**src/rtl/dmem_bridge_pkg.sv**
```systemverilog
// Shared types and helpers for the data-memory bridge between the CPU dmem port and a
// variable-latency memory.
package dmem_bridge_pkg;

  typedef enum logic [1:0] {
    IDLE,
    RD_REQ,
    RD_WAIT,
    RD_DONE
  } state_e;

  localparam int unsigned WORD_LSB = 2;
  localparam int unsigned MAX_AW   = 64;

  // Word-granular address compare; callers zero-extend to MAX_AW.
  function automatic logic word_match(input logic [MAX_AW-1:0] a,
                                      input logic [MAX_AW-1:0] b);
    return a[MAX_AW-1:WORD_LSB] == b[MAX_AW-1:WORD_LSB];
  endfunction

endpackage

```
**src/rtl/dmem_wbuf.sv**
```systemverilog
// Single-entry posted-store buffer.
// A capture that lands in the same cycle as a clear wins, so the buffer stays full.
module dmem_wbuf
  import dmem_bridge_pkg::*;
#(
  parameter int unsigned AW = 32,
  parameter int unsigned DW = 32
) (
  input  logic          clk,
  input  logic          reset_n,
  input  logic          capture_i,
  input  logic          clear_i,
  input  logic [AW-1:0] cap_addr_i,
  input  logic [DW-1:0] cap_data_i,
  input  logic [AW-1:0] lookup_addr_i,
  output logic          valid_o,
  output logic [AW-1:0] addr_o,
  output logic [DW-1:0] data_o,
  output logic          match_o
);

  logic                   valid_q;
  logic [AW-WORD_LSB-1:0] waddr_q;
  logic [DW-1:0]          data_q;
  logic                   unused_cap_lsb;

  assign unused_cap_lsb = ^cap_addr_i[WORD_LSB-1:0];

  always_ff @(posedge clk or negedge reset_n) begin
    if (!reset_n) begin
      valid_q <= 1'b0;
      waddr_q <= '0;
      data_q  <= '0;
    end else if (capture_i) begin
      valid_q <= 1'b1;
      waddr_q <= cap_addr_i[AW-1:WORD_LSB];
      data_q  <= cap_data_i;
    end else if (clear_i) begin
      valid_q <= 1'b0;
    end
  end

  assign valid_o = valid_q;
  assign addr_o  = {waddr_q, {WORD_LSB{1'b0}}};
  assign data_o  = data_q;
  assign match_o = valid_q & word_match(MAX_AW'(addr_o), MAX_AW'(lookup_addr_i));

endmodule

```
**src/rtl/dmem_bridge.sv**
```systemverilog
// Converts the single-cycle dmem load/store into req/ready + rvalid transactions,
// posting stores through a one-entry buffer that also forwards to loads.
module dmem_bridge
  import dmem_bridge_pkg::*;
#(
  parameter int unsigned AW = 32,
  parameter int unsigned DW = 32
) (
  input  logic          clk,
  input  logic          reset_n,
  input  logic [AW-1:0] cpu_addr,
  input  logic [DW-1:0] cpu_wdata,
  input  logic          cpu_we,
  input  logic          cpu_re,
  output logic [DW-1:0] cpu_rdata,
  output logic          stall,
  output logic          mem_req,
  output logic          mem_we,
  output logic [AW-1:0] mem_addr,
  output logic [DW-1:0] mem_wdata,
  input  logic          mem_ready,
  input  logic          mem_rvalid,
  input  logic [DW-1:0] mem_rdata
);

  state_e        state_q;
  logic [DW-1:0] rd_q;
  logic          wb_valid;
  logic [AW-1:0] wb_addr;
  logic [DW-1:0] wb_data;
  logic          wb_match;
  logic          wb_capture;
  logic          wb_clear;
  logic          rd_start;

  dmem_wbuf #(.AW(AW), .DW(DW)) u_wbuf (
    .clk          (clk),
    .reset_n      (reset_n),
    .capture_i    (wb_capture),
    .clear_i      (wb_clear),
    .cap_addr_i   (cpu_addr),
    .cap_data_i   (cpu_wdata),
    .lookup_addr_i(cpu_addr),
    .valid_o      (wb_valid),
    .addr_o       (wb_addr),
    .data_o       (wb_data),
    .match_o      (wb_match)
  );

  // Memory request, CPU stall/data and buffer control from state, CPU inputs and buffer.
  always_comb begin
    mem_req    = 1'b0;
    mem_we     = 1'b0;
    mem_addr   = '0;
    mem_wdata  = '0;
    stall      = 1'b0;
    cpu_rdata  = '0;
    wb_capture = 1'b0;
    wb_clear   = 1'b0;
    rd_start   = 1'b0;
    case (state_q)
      IDLE: begin
        if (wb_valid) begin
          mem_req   = 1'b1;
          mem_we    = 1'b1;
          mem_addr  = wb_addr;
          mem_wdata = wb_data;
          wb_clear  = mem_ready;
        end
        // A store wins over a simultaneous load.
        if (cpu_we) begin
          if (!wb_valid || mem_ready) wb_capture = 1'b1;
          else                        stall      = 1'b1;
        end else if (cpu_re) begin
          if (wb_match) begin
            cpu_rdata = wb_data;
          end else begin
            stall    = 1'b1;
            rd_start = !wb_valid || mem_ready;
          end
        end
      end
      RD_REQ: begin
        mem_req  = 1'b1;
        mem_addr = {cpu_addr[AW-1:WORD_LSB], {WORD_LSB{1'b0}}};
        stall    = 1'b1;
      end
      RD_WAIT: stall = 1'b1;
      RD_DONE: cpu_rdata = rd_q;
      default: ;
    endcase
  end

  // Read-transaction sequencing and load data capture.
  always_ff @(posedge clk or negedge reset_n) begin
    if (!reset_n) begin
      state_q <= IDLE;
      rd_q    <= '0;
    end else begin
      case (state_q)
        IDLE:    if (rd_start) state_q <= RD_REQ;
        RD_REQ:  if (mem_ready) state_q <= RD_WAIT;
        RD_WAIT: if (mem_rvalid) begin
          rd_q    <= mem_rdata;
          state_q <= RD_DONE;
        end
        RD_DONE: state_q <= IDLE;
        default: state_q <= IDLE;
      endcase
    end
  end

endmodule

```
**config.mk**
```make
export PLATFORM = ihp-sg13g2
export DESIGN_NAME = dmem_bridge
export DESIGN_NICKNAME = d
export VERILOG_FILES = /design/src/rtl/dmem_bridge_pkg.sv /design/src/rtl/dmem_wbuf.sv /design/src/rtl/dmem_bridge.sv
export SDC_FILE = /design/constraint.sdc
export NUM_CORES = 1
export LEC_CHECK = 0
export BUFFER_PORTS_ARGS = -buffer_cell sg13g2_buf_4
export CAP_MARGIN = 20
export CORE_MARGIN = 20
export CORE_UTILIZATION = 40
export DETAILED_ROUTE_END_ITERATION = 10
export HOLD_SLACK_MARGIN = 0.15
export PLACE_DENSITY = 0.77
export SLEW_MARGIN = 10
export SYNTH_ARGS = -nofsm -noshare
export SYNTH_HDL_FRONTEND = slang
export SYNTH_SLANG_ARGS = --single-unit
```
**constraint.sdc**
```tcl
create_clock -name clk -period 1.2 [get_ports clk]
set_input_delay 0.18 -clock clk [delete_from_list [all_inputs] [get_ports clk]]
set_output_delay 0.18 -clock clk [all_outputs]
set_load 0.02 [all_outputs]
```
==> impl_metrics.toml, run 1 <==
[sta]
hold_viol = 0
slew_viol_final = 0
max_freq_mhz = 522
setup_viol = 97
relSlewSlack_pct = 90.6
rsz0062_at_grt = "true"
layout_setup_ws_ns = -0.717
fanout_violations = 1
skew_ns = 0.00532
fin_crit_sh_pct = 160
worst_pin_slew_ns = 0.236
fin_crit_ns = 1.92

[logic_synthesis]
yosys_warnings = 1
synth.cell_area_um2 = 9130
synthFlopType = "dfrbpq_1"
ys_seq_elements = 97
synthCells = 487
syn_area_per_cell_um2 = 18.7
yosysSeqAreaShare_pct = 52.1
synth_cell_types = 22

[layout]
mostFrequentLayoutCell = "buf_4"
fin_area_um2 = 16600
syn_to_final_growth_pct = 81.8
drive_gt1_share_pct = 32.9
finalNetCount = 1029
fillers = 804
final_cell_mix = "143 x buf_4, 112 x buf_1, 94 x mux2_1"
stdcell_count = 940
n_antenna_cell = 0
utilization_pct = 74.7

[detailed_routing]
vias = 5590
dr_wl_metal4_mm = 1.52
drc = 0
antenna_left = 0
wl_mm = 31.9
dr_wl_metal3_mm = 13.0
drt-metal2-wl_mm = 17.3
routedWlPerCell_um = 33.9
top_layer = "Metal4"
first_pass_iters = 5
drt-initial-drc-count = 458
vias_per_cell = 5.95

[pwr]
seqPwrFrac_pct = 36.0
power.density_nw_per_um2 = 1240
pwr-share-clk_pct = 15.0
p_int_mw = 14.7
p_sw_mw = 5.92
pwr-share-comb_pct = 49.0
total_power_mw = 20.6
vdd_drop_max_v = 0.0183
switching_share_pct = 28.8
p_leak_nw = 584

[floorplanning]
core_region_area_um2 = 22200
die_h_um = 191
tap_cells = 0
io_pins = 201
dieArea_um2 = 36500
die_x_um = 191
row_count = 39
start_util_pct = 41.1

[placed_design]
placed_area_um2 = 13000
dpl.hpwl_mm = 20.3
gp_congestion = 0.585
portBuffers = 196
dp.cells = 801
pre_cts_ws_ns = -0.405

[critical_path]
max_stage_delay_ns = 0.19
path_max_fanout = 6
critical-path-top-delay-family = "simple AND/OR/NAND/NOR gates"
r2r_end = "u_wbuf.waddr_q[23]"
timing.critical_path.to = "cpu_rdata[7]"
crit_type = "reg -> out"
crit_path_top_delay_cell = "dfrbpq_2"
cp.arrival_ns = 1.74
cp.buffers_inverters = 3
cp-end-kind = "primary output"
crit_start = "u_wbuf.waddr_q[29]"
start_kind = "flop"
reg2regPathDepth = 7
rrSetupSlack_ns = 0.02
crit_cells = 8
r2r-start = "state_q[0]"
worstPathRequired_ns = 1.02
path_cells = "xnor2_1 -> nand4_1 -> nor4_2 -> nand4_1 -> buf_4 -> buf_8 -> o21ai_1 -> buf_4"

[clocking]
insertion_delay_ns = 0.30
cts.sinks = 97
clk_path_buf_depth = 2
h-tree-depth = 4
cts_inserted_buffers = 17
cts-root-buf = "buf_8"
cts_tree = "done"
clk_pin_slew_worst_paths_ns = 0.03

[global_routing]
grt_pass1_vias = 5728
grt_max_degree = 17
antenna_found_initial = 0
grt_pass1_wl_mm = 46.3
grt-ovfl-total = 0
grt_use_total_pct = 11.4

[status]
status = "complete, but fails checks"
violations = "fanout limit, setup timing"

[worst_hold_path]
min_from = "cpu_addr[4]"
worstHoldPathType = "in -> reg"

[flow_run]
cap_viol_max_count = 0
## routing by layer
layer	up-vias	track usage (%)
Metal2	2709	30.7
Metal4	0	0.346
Metal5	-	0
Metal1	2619	-
Metal3	262	16.4
## Yosys cell counts, drive strengths merged, types with 2 or more instances
master,instances,area (µm²)
a21oi,2,18.1
a22oi,32,347
and2,34,308
buf,31,281
dfrbpq,97,4750
inv,64,348
mux2,94,1710
nand2,37,269
nand3,4,36.3
nand4,16,174
nor2b,3,27.2
nor4,4,65.3
o21ai,33,299
or2,2,18.1
xnor2,30,435
## sequential cells by signal (all words and copies together) (netlist names)
name / count
u_wbuf.waddr_q: 30
u_wbuf.data_o: 32
rd_q: 32
u_wbuf.valid_o: 1
state_q: 2
## repair_timing
action / 4_1_cts / 5_1_grt
pin swaps: 59 / 24
setup buffers: 23 / 9
hold buffers: 86 / 0
hold endpoints to repair: 87 / 0
gates resized for setup: 131 / 30
endpoints found under the setup margin: 97 / 163
## power by group through the flow
stage          clock network, mW  registers, mW  logic [mW]
2_1_floorplan                  0           7.16        3.65
3_3_place_gp                   0           7.24        6.87
3_5_place_dp                   0           7.31        7.03
4_1_cts                     3.09           7.29        9.55
5_1_grt                     3.24           7.51        10.6
6_report                    3.10           7.41        10.1
## worst register-to-register path: stages, from the launching register on
cell,delay (ns)
dfrbpq_2,0.20
nor2_2,0.09
buf_1,0.14
nand3_1,0.13
buf_1,0.12
buf_8,0.10
buf_2,0.12
mux2_1,0.16
## how the worst min path moves through the flow
stage / depth (start not counted) / endpoint
3_3_place_gp: 1 / rd_q[1]
2_1_floorplan: 0 / rd_q[0]
5_1_grt: 3 / u_wbuf.waddr_q[2]
3_5_place_dp: 1 / rd_q[26]
4_1_cts: 3 / u_wbuf.waddr_q[13]
6_report: 3 / u_wbuf.waddr_q[2]
## area by class of cell
| class | count | area (µm²) | area share (%) |
|---|---|---|---|
| tie cells | 2 | 14.5 | 0.0875 |
| repair buffers | 451 | 6810 | 41.1 |
| flip-flops and latches | 97 | 4770 | 28.8 |
| clock buffers | 17 | 749 | 4.52 |
| clock inverters | 15 | 81.6 | 0.492 |
| inverters | 64 | 350 | 2.11 |
| multi-input cells | 294 | 3810 | 22.9 |
## through the flow
step,TNS (ns),hold slack [ns]
after floorplan,-2.84,0.277
after global placement,-11.05,0.310
after detailed placement,-11.49,0.310
after CTS,-26.56,0.151
after global routing,-42.09,0.153
final,-33.63,0.162
## logic make-up after synthesis
| kind of cell | share of synthesized area (%) |
|---|---|
| AO/OA/AOI/OAI | 7.42 |
| AND/OR/NAND/NOR | 10.1 |
| buffers and inverters | 6.90 |
| flip-flops | 52.1 |
| XOR/XNOR | 4.77 |
| other | 0.0795 |
| multiplexers | 18.7 |
(Power assumes the default switching activity.)
==> run 2, diff against run 1 <==
Settings changed: PLACE_DENSITY 0.77 to 0.69, SETUP_SLACK_MARGIN set to 0.05.
==> run 2 against run 1 <==
Compared with the run above:
- the flow still finishes with violations (fanout limit, setup timing)
- global-route usage shrank 1.7 points
- flip-flop and latch count is the same
- cell area shrank 1.4%
- utilization shrank 1.1 points
- power shrank 2.7%
- critical path depth is the same
- clock power shrank 2%
- sequential power shrank 0.7%
- final cell count shrank 0.32%
- via count shrank 8.2%
- clock skew shrank 0.0030 ns
- largest cell class unchanged
- highest routed layer is now Metal5
==> impl_metrics.toml, run 2 (synthesis results as in run 1) <==
[sta]
layout_setup_ws_ns = -0.734
fin_crit_ns = 1.93
slew_viol_final = 0
hold_viol = 0
hold_slack_ns = 0.166
worst_pin_slew_ns = 0.243
rsz0062_at_grt = "true"
fin_crit_sh_pct = 161
skew_ns = 0.00231
relSlewSlack_pct = 90.3
fin_tns_setup_ns = -34.88
max_freq_mhz = 517
setup_viol = 97
fanout_violations = 1

[global_routing]
grt_max_degree = 17
grt_use_total_pct = 9.72
grt_pass1_vias = 5543
antenna_found_initial = 0
grt-ovfl-total = 0
grt_pass1_wl_mm = 39.9

[clocking]
insertion_delay_ns = 0.29
cts-root-buf = "buf_8"
clk_pin_slew_worst_paths_ns = 0.03
cts_tree = "done"
clk_path_buf_depth = 2
h-tree-depth = 4
cts_inserted_buffers = 17
cts.sinks = 97

[floorplanning]
dieArea_um2 = 36500
tap_cells = 0
core_region_area_um2 = 22200
start_util_pct = 41.1
die_h_um = 191
io_pins = 201
row_count = 39
die_x_um = 191

[placed_design]
portBuffers = 196
gp_congestion = 0.599
placed_area_um2 = 13000
dpl.hpwl_mm = 20.2

[detailed_routing]
wl_mm = 28.5
dr_wl_metal3_mm = 12.1
vias_per_cell = 5.47
drt-metal2-wl_mm = 15.6
routedWlPerCell_um = 30.4
dr_wl_metal4_um = 767
vias = 5129
drt-initial-drc-count = 267
drc = 0
antenna_left = 0
first_pass_iters = 4

[layout]
final_cell_mix = "152 x buf_4, 122 x buf_1, 94 x mux2_1"
mostFrequentLayoutCell = "buf_4"
fin_area_um2 = 16400
fillers = 873
drive_gt1_share_pct = 31.7
finalNetCount = 1026
n_antenna_cell = 0
multi_input_area_um2 = 3770
regArea_um2 = 4770
syn_to_final_growth_pct = 79.2

[worst_hold_path]
min_from = "cpu_addr[9]"
hold_end = "u_wbuf.waddr_q[7]"
worstHoldPathType = "in -> reg"
whs_path_depth = 3

[pwr]
power.density_nw_per_um2 = 1220
p_leak_nw = 577
vdd_drop_max_v = 0.0254

[flow_run]
cap_viol_max_count = 0

[critical_path]
r2r_end = "state_q[0]"
crit_type = "reg -> out"
path_max_fanout = 8
crit_start = "u_wbuf.waddr_q[7]"
rrSetupSlack_ns = 0.04
reg2regPathDepth = 6
cp-end-kind = "primary output"
r2r-start = "u_wbuf.waddr_q[7]"
cp.arrival_ns = 1.75
start_kind = "flop"
worstPathRequired_ns = 1.02

[status]
violations = "fanout limit, setup timing"
status = "complete, but fails checks"
-- run 2: cell types whose count changed in the layout (fill, tap and decap cells not counted), moves of 3 or more --
cell and change:
buf_8 -10, buf_1 +10, inv_2 +5, buf_2 -3, dlygate4sd3_1 -9, buf_4 +9
and2_1 +10, inv_1 -5, and2_2 -10
-- run 2: layer usage --
layer   GRT usage, %  up-vias  share of wire (%)
Metal1             -     2608                  -
Metal2          24.5     2393                 55
Metal3          15.3      125                 42
Metal4         0.161        3                2.7
Metal5             0        -              0.025
-- run 2: worst max path at each step --
| stage | endpoint | slack, ns | cells after the start |
|---|---|---|---|
| after global placement | cpu_rdata[22] | -0.43 | 9 |
| after detailed placement | cpu_rdata[14] | -0.46 | 9 |
| after CTS | cpu_rdata[7] | -0.68 | 8 |
| after floorplan | cpu_rdata[10] | -0.10 | 7 |
| final | cpu_rdata[15] | -0.73 | 8 |
| after global routing | cpu_rdata[10] | -0.85 | 8 |
-- run 2: cell type report --
| type | instances | area share [%] |
|---|---|---|
| clock buffer | 17 | 4.58 |
| clock inverter | 15 | 0.499 |
| inverter | 64 | 2.20 |
| multi-input combinational | 294 | 23.1 |
| sequential | 97 | 29.2 |
| tie | 2 | 0.0887 |
| timing repair buffer | 448 | 40.4 |
-- run 2: critical path, cell delays in order (launching register included) --
cell and delay [ns]:
dfrbpq_2 0.19, xnor2_1 0.13, nand4_1 0.22, nor4_2 0.22
nand4_1 0.15, buf_4 0.15, buf_4 0.11, o21ai_1 0.14
buf_4 0.15
-- run 2: timing repair --
action                                  in CTS  in global routing
hold endpoints to repair                    76                  1
pin swaps                                   14                 47
setup buffers                               10                 12
endpoints found under the setup margin     151                151
hold buffers                                76                  1
resized for setup                           30                112
-- run 2: per-stage QoR --
stage	instances	util, %	worst slack (ns)	power (mW)
global placement	808	58.7	-0.426	14.2
CTS	925	69.0	-0.685	17.9
detailed placement	808	58.7	-0.461	14.3
global route	937	73.6	-0.848	20.9
floorplan	488	-	-0.101	10.8
finish	937	73.6	-0.734	20.0
-- run 2: report_power, final --
group          internal, mW  switching [mW]  total, mW
clock                  2.03            1.01       3.04
combinational          5.77            3.86       9.63
sequential             6.65           0.710       7.36
total                  14.5            5.58       20.0
